$ cat config.mk
export PLATFORM = asap7
export DESIGN_NAME = vga_sync
export DESIGN_NICKNAME = d
export VERILOG_FILES = /design/src/rtl/vga_sync.sv
export SDC_FILE = /design/constraint.sdc
export NUM_CORES = 1
export LEC_CHECK = 0
export BUFFER_PORTS_ARGS = -buffer_cell BUFx2_ASAP7_75t_R
export CAP_MARGIN = 15
export CORE_UTILIZATION = 55
export CORNER = TC
export DETAILED_ROUTE_END_ITERATION = 12
export GPL_ROUTABILITY_DRIVEN = 0
export PLACE_DENSITY = 0.86
export REMOVE_ABC_BUFFERS = 1
export SLEW_MARGIN = 25
export SYNTH_ARGS = -nofsm -noshare
export SYNTH_HDL_FRONTEND = slang
export SYNTH_SLANG_ARGS = --single-unit
$ cat constraint.sdc
# times in ps, capacitances in fF
create_clock -name clk_d -period 320 [get_ports clk_d]
set_clock_uncertainty 20 [all_clocks]
set_input_delay 64 -clock clk_d [delete_from_list [all_inputs] [get_ports clk_d]]
set_output_delay 64 -clock clk_d [all_outputs]
set_load 0.5 [all_outputs]
$ cat src/rtl/vga_sync.sv
// 640x480@60 raster timing generator: pixel-rate divider, h/v counters and registered sync/blank decode.
// Optional frame counter enabled by defining VGA_SYNC_FRAME_CNT_EN; otherwise frame_cnt is tied to 0.
module vga_sync #(
  parameter int CLK_DIV   = 4,
  parameter int H_DISPLAY = 640,
  parameter int H_FRONT   = 16,
  parameter int H_SYNC    = 96,
  parameter int H_BACK    = 48,
  parameter int V_DISPLAY = 480,
  parameter int V_FRONT   = 10,
  parameter int V_SYNC    = 2,
  parameter int V_BACK    = 33
) (
  input  logic       clk_d,
  input  logic       rst_n,
  output logic [9:0] pixel_x,
  output logic [9:0] pixel_y,
  output logic       video_on,
  output logic       hsync,
  output logic       vsync,
  output logic       p_tick,
  output logic       frame_start,
  output logic [7:0] frame_cnt
);

  localparam int H_TOTAL = H_DISPLAY + H_FRONT + H_SYNC + H_BACK;
  localparam int V_TOTAL = V_DISPLAY + V_FRONT + V_SYNC + V_BACK;
  localparam int DIV_W   = (CLK_DIV > 1) ? $clog2(CLK_DIV) : 1;

  localparam logic [DIV_W-1:0] DIV_LAST = DIV_W'(CLK_DIV - 1);
  localparam logic [9:0] H_LAST   = 10'(H_TOTAL - 1);
  localparam logic [9:0] V_LAST   = 10'(V_TOTAL - 1);
  localparam logic [9:0] H_DISP   = 10'(H_DISPLAY);
  localparam logic [9:0] V_DISP   = 10'(V_DISPLAY);
  localparam logic [9:0] HS_FIRST = 10'(H_DISPLAY + H_FRONT);
  localparam logic [9:0] HS_LAST  = 10'(H_DISPLAY + H_FRONT + H_SYNC - 1);
  localparam logic [9:0] VS_FIRST = 10'(V_DISPLAY + V_FRONT);
  localparam logic [9:0] VS_LAST  = 10'(V_DISPLAY + V_FRONT + V_SYNC - 1);

  logic [DIV_W-1:0] div_cnt;
  logic [9:0]       h_cnt, v_cnt;
  logic             tick, h_last, v_last;

  assign tick   = (div_cnt == DIV_LAST);
  assign h_last = (h_cnt == H_LAST);
  assign v_last = (v_cnt == V_LAST);

  // Pixel-rate divider; with CLK_DIV=1 it stays at 0 and tick is permanently high.
  always_ff @(posedge clk_d) begin
    if (!rst_n)    div_cnt <= '0;
    else if (tick) div_cnt <= '0;
    else           div_cnt <= div_cnt + DIV_W'(1);
  end

  always_ff @(posedge clk_d) begin
    if (!rst_n) begin
      h_cnt <= '0;
      v_cnt <= '0;
    end else if (tick) begin
      h_cnt <= h_last ? 10'd0 : h_cnt + 10'd1;
      if (h_last) v_cnt <= v_last ? 10'd0 : v_cnt + 10'd1;
    end
  end

  // Every output is decoded from the same counter snapshot, so they stay mutually aligned.
  always_ff @(posedge clk_d) begin
    if (!rst_n) begin
      pixel_x     <= '0;
      pixel_y     <= '0;
      video_on    <= 1'b0;
      hsync       <= 1'b1;
      vsync       <= 1'b1;
      p_tick      <= 1'b0;
      frame_start <= 1'b0;
    end else begin
      pixel_x     <= h_cnt;
      pixel_y     <= v_cnt;
      video_on    <= (h_cnt < H_DISP) && (v_cnt < V_DISP);
      hsync       <= !((h_cnt >= HS_FIRST) && (h_cnt <= HS_LAST));
      vsync       <= !((v_cnt >= VS_FIRST) && (v_cnt <= VS_LAST));
      p_tick      <= tick;
      // div_cnt==0 marks the first cycle a counter value is presented, incl. right after reset.
      frame_start <= (h_cnt == 10'd0) && (v_cnt == 10'd0) && (div_cnt == '0);
    end
  end

`ifdef VGA_SYNC_FRAME_CNT_EN
  logic wrap_q;

  // wrap_q lines the increment up with the cycle the outputs show the wrapped (0,0).
  always_ff @(posedge clk_d) begin
    if (!rst_n) begin
      wrap_q    <= 1'b0;
      frame_cnt <= '0;
    end else begin
      wrap_q <= tick && h_last && v_last;
      if (wrap_q) frame_cnt <= frame_cnt + 8'd1;
    end
  end
`else
  assign frame_cnt = '0;
`endif

endmodule

* Word level (Yosys, flattened, before mapping) *
Index checks and enable logic that the tools add are counted.

storage, ports and cells
  bits in writable memories = 0
  bits in read-only memories = 0
  bits in latches = 0
  memories = 0
  input port bits = 2
  flip-flop bits (word level) = 47
  word-level logic and storage cells = 37
  output and inout bits = 33

operators by class
  reductions and logical operators = 12
  divide/modulo/power cells = 0
  $mul = 0
  eq/ne operators = 3
  $lt $le $gt $ge = 6
  $add $sub $neg = 3
  muxes and demuxes = 2
  bitwise operators = 1
  shifts and indexed selects = 0

operators by type and width
  cell                   number
  $add 10x1->10 const B  2
  $eq 10x10->1 const B   2
  $logic_not 10->1       2
  $mux 10                2
  $ge 10x10->1 const B   1
  $ge 10x9->1 const B    1
  $le 10x10->1 const B   1
  $le 10x9->1 const B    1
  $lt 10x10->1 const B   1
  $lt 10x9->1 const B    1
  $logic_and 1x1->1      5
  $add 2x1->2 const B    1
  $eq 2x2->1 const B     1
  $logic_not 1->1        2
  $logic_not 2->1        1
  $reduce_and 2->1       1
  $reduce_or 2->1        1
  $not 1->1              1

* Depth between registers and ports, before layout *
Gate-level depths: netlist of run 1.

  word-level depth = 3
  depth in mapped cells = 7
  depth with buffers taken out = 4

* Least setup slack after synthesis of run 1 *
Ideal clock, no wire load.

  path kind = register to register
  start point = reg div_cnt[0]
  end point = reg v_cnt[6]
  arrival time = 262.8 ps
  setup time = 20.1 ps
  stages on the path, launching flop included = 8
  required time = 279.9 ps
  setup slack = 17.1 ps
  cell sequence = DFFHQNx1 -> BUFx6f -> OR5x1 -> BUFx6f -> OR3x1 -> BUFx6f -> OR5x1 -> AOI211x1

between the ends
  word-level cells in the longest chain between the ends = 2

ends and longest elaborated chain
  element                            line  source
  start, declared                    40    logic [DIV_W-1:0] div_cnt;
  start signal, assigned             52    else div_cnt <= div_cnt + DIV_W'(1);
  $eq 2x2->1                         44    assign tick = (div_cnt == DIV_LAST);
  $reduce_and 2->1 (no source line)  -
  end signal, assigned               61    if (h_last) v_cnt <= v_last ? 10'd0 : v_cnt + 10'd1;
  end, declared                      41    logic [9:0] h_cnt, v_cnt;

Every way passes these cells.
A chain may end at the register's enable or synchronous reset.

* Worst setup path in the final report of run 1 *
Same ends and word-level chain as after synthesis.

==> results of run 1 <==
## Yosys cell counts, types with 2 or more instances
master | instances | area share
AND3x1 | 18 | 0.052
NOR3x1 | 4 | 0.021
AO31x2 | 5 | 0.039
NOR2x1 | 17 | 0.049
NAND2x1 | 8 | 0.023
OA21x2 | 2 | 0.0068
AND4x1 | 6 | 0.020
OR3x1 | 9 | 0.026
OAI21x1 | 3 | 0.012
OR5x1 | 6 | 0.023
XNOR2x2 | 2 | 0.011
INVx1 | 38 | 0.055
DFFHQNx1 | 47 | 0.45
OR4x1 | 7 | 0.024
AND5x1 | 4 | 0.015
BUFx6f | 3 | 0.014
AND2x2 | 16 | 0.046
BUFx2 | 20 | 0.048
OR2x2 | 3 | 0.0087
XOR2x2 | 2 | 0.011
## per-layer routing
metal / track usage / up-vias / share of wire
M7: 0 / - / 0
M6: 0 / 0 / 0
M5: 0.0209 / 0 / 0.035
M4: 0.0293 / 27 / 0.10
M3: 0.137 / 97 / 0.49
M2: 0.138 / 934 / 0.37
M1: - / 788 / -
## registers in the layout (all words and copies together) (netlist names)
| register | flops |
|---|---|
| h_cnt | 10 |
| vsync | 1 |
| p_tick | 1 |
| div_cnt | 2 |
| pixel_y | 10 |
| hsync | 1 |
| v_cnt | 10 |
| frame_start | 1 |
| video_on | 1 |
| pixel_x | 10 |
## worst paths after layout
check                         from               endpoint  slack [ps]
max          div_cnt[0]$_SDFF_PP0_  v_cnt[6]$_SDFFE_PN0P_          27
min                          rst_n  v_cnt[1]$_SDFFE_PN0P_          22
max reg2reg  div_cnt[0]$_SDFF_PP0_  v_cnt[6]$_SDFFE_PN0P_          27
min reg2reg  v_cnt[9]$_SDFFE_PN0P_    video_on$_SDFF_PN0_          47
## area by class of cell
type,count,area (um2),share of cell area
Inverter,38,1.66,0.0489
Clock buffer,8,0.977,0.0287
Multi-Input combinational cell,119,12.7,0.374
Timing Repair Buffer,38,3.00,0.0884
Tap cell,54,1.57,0.0463
Tie cell,8,0.350,0.0103
Sequential cell,47,13.7,0.403
## logic make-up after synthesis
| logic type | after synthesis |
|---|---|
| other | 1 |
| AOI/OAI and AO/OA | 16 |
| DFF | 47 |
| and+or+nand+nor | 99 |
| xor gates and xnor gates | 4 |
| buffers and inverters | 63 |
## stage by stage
step / hold WS (ps) / cell area, um2 / setup slack [ps]
2_1_floorplan: 41.5 / 28.4 / 2.71
3_3_place_gp: 48.7 / 33.0 / 40.9
3_5_place_dp: 49.1 / 33.0 / 37.0
4_1_cts: 21.8 / 34.0 / 29.4
5_1_grt: 20.3 / 34.0 / 20.4
6_report: 22.0 / 34.0 / 27.4
## report_power, final
part           internal, mW  switching, mW  total, mW  leakage [nW]
Sequential            0.174       0.000708      0.175          10.3
Clock                0.0551         0.0543      0.109          1.26
Combinational       0.00593        0.00718     0.0131          19.3
Total                 0.235         0.0622      0.297          30.9
## worst max-delay path, cell delays in order, from the launching register on
cell and delay, ps:
DFFHQNx1 61, OR5x1 61, OR3x1 58, OR5x1 59, AOI211x1 16
==> flow_summary.json, run 1 <==
{
  "ir_drop_v": 0.00226,
  "fmax_ghz": 3.42,
  "slew_headroom": 0.657,
  "power_mw": 0.297,
  "final_util": 0.635,
  "maxCapViolations": 0,
  "ys_types": 30,
  "reg2reg_depth": 4,
  "stdcell_count": 312,
  "portBuffers": 26,
  "path_class": "reg -> reg",
  "rsz0062_at_grt": "false",
  "synth_compound_area_frac": 0.0863,
  "rows": 27,
  "wl_m4_um": 47,
  "area_delta_synth_final_pct": 12.4,
  "die_x_um": 9.41,
  "grt_use_total": 0.0670,
  "drt-m2-wl_um": 166,
  "clock_path_buffers": 2,
  "dr_total_vias": 1846,
  "ctsHoldBuffers": 0,
  "nFillCells": 283,
  "dp.cells": 304,
  "synth-seq-area-share": 0.453,
  "synth_fa_ha_area_frac": 0,
  "start_util": 0.565,
  "postCtsSetupBuffers": 0,
  "worstSkewPairLatency_ps": 56,
  "yosysWarningCount": 1,
  "ys_async_sr_fraction": 0,
  "synth_simple_gate_area_share": 0.313,
  "final-hold-violation-count": 0,
  "synth_cells": 230,
  "cts_max_level": 2,
  "dr_wl_m3_um": 220,
  "cp.required_ps": 340,
  "mostFrequentLayoutCells": "DFFHQNx1 (47), INVx1 (38), BUFx2 (31)",
  "vias_per_cell": 5.92,
  "critPathLaunchType": "register",
  "grt_pass1_vias": 1782,
  "hold_path.class": "in -> reg",
  "die_y_um": 9.41,
  "tns_ps": 0,
  "hold_depth": 2,
  "overflow": 0,
  "die-area_um2": 88.6,
  "grt_pass1_wl_um": 764,
  "synthXorXnorAreaFrac": 0.0212,
  "cts_made_buffers": 5,
  "synth_comb_area_leader": "simple AND/OR/NAND/NOR gates",
  "powerDensity_nw_per_um2": 8750,
  "post-route-period-util": 0.914,
  "cts_sinks": 47,
  "synth_area_um2": 30.2,
  "cts_root_buf": "BUFx2",
  "drc": 0,
  "worstPathMaxFanout": 10,
  "wire_per_inst_um": 1.45,
  "grt_max_degree": 20,
  "endpoint_kind": "register",
  "core_area_um2": 53.5,
  "dr.pass1.iters": 3,
  "cp.arrival_ps": 312,
  "cts_tree": "done",
  "final_max_slew_viol_count": 0,
  "status": "finished, final reports clean",
  "antenna_cells": 0,
  "synth_seq_cells": 47,
  "clk_pin_slew_ps": 42,
  "leakage_nw": 30.9,
  "final_common_cell": "DFFHQNx1",
  "drt_iter0_markers": 14,
  "fin_crit_ps": 293,
  "worst_slew_pin_slew_ps": 110,
  "place_hpwl_um": 342,
  "layout.nets": 259,
  "pin_count": 35,
  "ys.flop_type": "DFFHQNx1",
  "drt-total-wl_um": 451,
  "drive_above_1_share": 0.306,
  "synth_area_per_cell_um2": 0.131,
  "postRouteAntennaNets": 0,
  "cts_resized": 0,
  "setup_viol": 0
}
No activity file was read; power rests on OpenSTA's default activity.
==> run 2: changes to the inputs <==
Settings changed: CORE_UTILIZATION 55 to 57, PLACE_DENSITY 0.86 to 0.88.
==> flow_summary.json, run 2 (synthesized netlist as in run 1, its figures left out) <==
{
  "worstSkewPairLatency_ps": 58,
  "portBuffers": 26,
  "clock_path_buffers": 2,
  "register_area_um2": 13.7,
  "antenna_cells": 0,
  "worstPathMaxFanout": 10,
  "post-route-period-util": 0.913,
  "cpMostUsedCell": "OR5x1",
  "cp_slowest_stage_delay_ps": 61,
  "path_buf_inv": 0,
  "crit_start": "div_cnt[0]$_SDFF_PP0_",
  "cp_num_cells": 4,
  "drive_above_1_share": 0.301,
  "hold_path.class": "in -> reg",
  "dr.pass1.iters": 2,
  "endpoint_kind": "register",
  "r2r-start": "div_cnt[0]$_SDFF_PP0_",
  "worst_slew_pin_slew_ps": 83.6,
  "cts_made_buffers": 5,
  "status": "finished, final reports clean",
  "grt_use_total": 0.0656,
  "cts_max_level": 2,
  "drt_iter0_markers": 33,
  "clk_pin_slew_ps": 45,
  "cts_tree": "done",
  "leakage_nw": 30.2,
  "vias_per_cell": 6.03,
  "mostFrequentLayoutCells": "DFFHQNx1 (47), INVx1 (38), BUFx2 (31)",
  "maxCapViolations": 0,
  "slowest_stage": "DFFHQNx1",
  "overflow": 0,
  "area_delta_synth_final_pct": 11.4,
  "critPathLaunchType": "register",
  "start_util": 0.595,
  "hold_depth": 2,
  "cp.required_ps": 341,
  "layout.nets": 257,
  "dr_total_vias": 1857,
  "rows": 26,
  "ctsHoldBuffers": 0,
  "wire_per_inst_um": 1.44,
  "crit_family": "simple AND/OR/NAND/NOR gates",
  "final-hold-violation-count": 0,
  "cts_sinks": 47,
  "setup_ws_ps": 28.0,
  "die_x_um": 9.28,
  "postCtsSetupBuffers": 0,
  "final_max_slew_viol_count": 0,
  "drt-total-wl_um": 444,
  "cp.arrival_ps": 313,
  "nFillCells": 262,
  "dp_slack_ps": 43.0,
  "drc": 0,
  "tns_ps": 0,
  "grt_pass1_vias": 1660,
  "hold_path.startpoint": "rst_n",
  "ir_drop_v": 0.00288,
  "cts_resized": 0,
  "grt_pass1_wl_um": 729,
  "fin_crit_ps": 292,
  "dp.cells": 300,
  "core_area_um2": 50.8,
  "setup_viol": 0,
  "powerDensity_nw_per_um2": 8750,
  "final_util": 0.663,
  "die_y_um": 9.28,
  "place_hpwl_um": 336,
  "final_common_cell": "DFFHQNx1",
  "pin_count": 35,
  "rsz0062_at_grt": "false",
  "cts_root_buf": "BUFx2",
  "fmax_ghz": 3.42,
  "grt_max_degree": 22,
  "postRouteAntennaNets": 0,
  "die-area_um2": 86.1,
  "slew_headroom": 0.739,
  "stdcell_count": 308,
  "multi_input_area_um2": 12.7,
  "path_class": "reg -> reg",
  "cp_cell_sequence": "OR5x1, OR3x1, OR5x1, AOI211x1",
  "reg2reg_depth": 4
}
run 2: where the power goes:
| group | internal (mW) | switching, mW | total, mW |
|---|---|---|---|
| registers | 0.174 | 0.000676 | 0.175 |
| logic | 0.00594 | 0.00718 | 0.0131 |
| clock network | 0.0495 | 0.0572 | 0.107 |
run 2: path summary, 6_finish.rpt:
| kind | slack, ps | endpoint |
|---|---|---|
| max | 28 | v_cnt[6]$_SDFFE_PN0P_ |
| min reg2reg | 46 | pixel_x[2]$_SDFF_PN0_ |
| max reg2reg | 28 | v_cnt[6]$_SDFFE_PN0P_ |
| min | 23 | v_cnt[1]$_SDFFE_PN0P_ |
run 2: final cells by class:
cell class,instances,area share
flip-flops and latches,47,0.407
repair buffers,36,0.0823
well taps,52,0.0450
clock buffers,6,0.0238
multi-input cells,119,0.378
clock inverters,2,0.00433
inverters,38,0.0494
tie cells,8,0.0104
run 2: layer usage:
| layer | part of all wire | wire (um) | vias up | global-route usage |
|---|---|---|---|---|
| M1 | - | - | 784 | - |
| M2 | 0.40 | 176 | 931 | 0.153 |
| M3 | 0.44 | 195 | 127 | 0.116 |
| M4 | 0.13 | 57 | 15 | 0.0269 |
| M5 | 0.032 | 14 | 0 | 0.0261 |
| M6 | 0 | 0 | 0 | 0 |
| M7 | 0 | 0 | - | 0 |
run 2: stage by stage:
stage                     total power, mW  hold slack [ps]  instance area, um2
after CTS                           0.295             23.2                33.7
after global routing                0.300             23.4                33.7
final                               0.295             22.9                33.7
after global placement              0.196             49.2                32.7
after floorplan                     0.190             41.5                28.4
after detailed placement            0.196             49.3                32.7
==> run 3: changes to the inputs <==
Settings changed: CORE_UTILIZATION 57 to 59, CTS_BUF_LIST set to BUFx8_ASAP7_75t_R, PLACE_DENSITY 0.88 to 0.9.
==> flow_summary.json, run 3 (synthesized netlist as in run 1, its figures left out) <==
{
  "status": "finished, final reports clean",
  "cts_sinks": 47,
  "clock_path_buffers": 2,
  "drc": 0,
  "postRouteAntennaNets": 0,
  "worstPathMaxFanout": 10,
  "cp.required_ps": 333,
  "maxCapViolations": 0,
  "ir_drop_v": 0.00206,
  "fin_crit_ps": 291,
  "area_delta_synth_final_pct": 13.1,
  "antenna_cells": 0,
  "rows": 26,
  "slew_headroom": 0.728,
  "busiest_layer": "M2",
  "drt-total-wl_um": 457,
  "final_max_slew_viol_count": 0,
  "die_y_um": 9.16,
  "mostFrequentLayoutCells": "DFFHQNx1 (47), INVx1 (39), BUFx2 (26)",
  "drive_above_1_share": 0.308,
  "fmax_ghz": 3.44,
  "vias_per_cell": 5.87,
  "die_x_um": 9.16,
  "setup_viol": 0,
  "place_hpwl_um": 347,
  "cts_resized": 0,
  "start_util": 0.604,
  "cts_root_buf": "BUFx8",
  "post-route-period-util": 0.909,
  "clk_pin_slew_ps": 17,
  "wire_per_inst_um": 1.46,
  "hold_path.class": "in -> reg",
  "cp_slowest_stage_delay_ps": 66,
  "grt_pass1_wl_um": 768,
  "pin_count": 35,
  "die-area_um2": 83.9,
  "dp.cells": 304,
  "cts_made_buffers": 5,
  "hold_depth": 2,
  "leakage_nw": 31.4,
  "dr.pass1.iters": 2,
  "endpoint_kind": "register",
  "worstReg2RegEnd": "v_cnt[6]$_SDFFE_PN0P_",
  "m2_usage": 0.150,
  "stdcell_count": 312,
  "drt_iter0_markers": 37,
  "worst_slew_pin_slew_ps": 87.0,
  "final_common_cell": "DFFHQNx1",
  "cp_cell_sequence": "OR5x1, OR3x1, OR5x1, AOI211x1",
  "core_area_um2": 50.0,
  "hold_path.startpoint": "rst_n",
  "slowest_stage": "OR5x1",
  "grt_max_degree": 19,
  "grt_util_m3": 0.143,
  "critPathLaunchType": "register",
  "tns_ps": 0,
  "reg2reg_depth": 4,
  "overflow": 0,
  "ff2ff_setup_slack_ps": 29,
  "r2r-start": "div_cnt[0]$_SDFF_PP0_",
  "cts_tree": "done",
  "path_buf_inv": 0,
  "ctsHoldBuffers": 0,
  "cpMostUsedCell": "OR5x1",
  "rsz0062_at_grt": "false",
  "cts_max_level": 2,
  "grtUsagem4": 0.0273,
  "grt_use_total": 0.0708,
  "grt_pass1_vias": 1790,
  "crit_family": "simple AND/OR/NAND/NOR gates",
  "dr_total_vias": 1832,
  "crit_start": "div_cnt[0]$_SDFF_PP0_",
  "layout.nets": 261,
  "hold_end": "v_cnt[4]$_SDFFE_PN0P_",
  "portBuffers": 26,
  "cp.arrival_ps": 304,
  "powerDensity_nw_per_um2": 8860,
  "worstSkewPairLatency_ps": 49,
  "final-hold-violation-count": 0,
  "path_class": "reg -> reg",
  "postCtsSetupBuffers": 0
}
==> run 3: changes by cell type in the layout (fill, tap and decap cells not counted), sizes merged <==
cell  previous run  this run
BUF             42        45
INV             40        41
==> run 3: cell type report <==
cell class / instances / area [um2]
Multi-Input combinational cell: 119 / 12.7
Inverter: 38 / 1.66
Tap cell: 52 / 1.52
Fill cell: 269 / 15.8
Clock buffer: 5 / 0.875
Sequential cell: 47 / 13.7
Tie cell: 8 / 0.350
Timing Repair Buffer: 40 / 3.18
Clock inverter: 3 / 0.190
==> run 3: worst reg2reg max path, stage delays in order, from the launching register on <==
cell	delay, ps
DFFHQNx1	53
OR5x1	66
OR3x1	60
OR5x1	60
AOI211x1	17
==> run 3: worst max path at each step <==
stage | to | slack [ps] | cells past startpoint
after floorplan | v_cnt[2]$_SDFFE_PN0P_ | 3 | 4
after global placement | v_cnt[6]$_SDFFE_PN0P_ | 38 | 4
after detailed placement | v_cnt[6]$_SDFFE_PN0P_ | 34 | 4
after CTS | v_cnt[6]$_SDFFE_PN0P_ | 31 | 4
after global routing | v_cnt[6]$_SDFFE_PN0P_ | 20 | 4
final | v_cnt[6]$_SDFFE_PN0P_ | 29 | 4
==> run 3: power by group <==
group	internal [mW]	switching (mW)	leakage, nW
sequential	0.176	0.000648	10.3
clock	0.0565	0.0567	1.37
combinational	0.00594	0.00729	19.7
total	0.238	0.0647	31.4
==> run 3: metrics by stage <==
stage | hold slack (ps) | power [mW] | setup slack [ps] | utilization | area (um2)
detailed placement | 50.0 | 0.196 | 34.3 | 0.662 | 33.1
global placement | 48.6 | 0.196 | 37.8 | 0.662 | 33.1
floorplan | 41.5 | 0.190 | 2.71 | - | 28.4
finish | 34.9 | 0.303 | 29.2 | 0.683 | 34.2
CTS | 36.6 | 0.304 | 30.7 | 0.683 | 34.2
global route | 37.4 | 0.310 | 19.5 | 0.683 | 34.2
==> run 3: per-layer routing <==
metal | up-vias | share of wire | wire length (um)
M7 | - | 0 | 0
M6 | 0 | 0 | 0
M5 | 0 | 0.028 | 13
M4 | 21 | 0.079 | 36
M3 | 85 | 0.50 | 230
M2 | 934 | 0.39 | 176
M1 | 792 | - | -
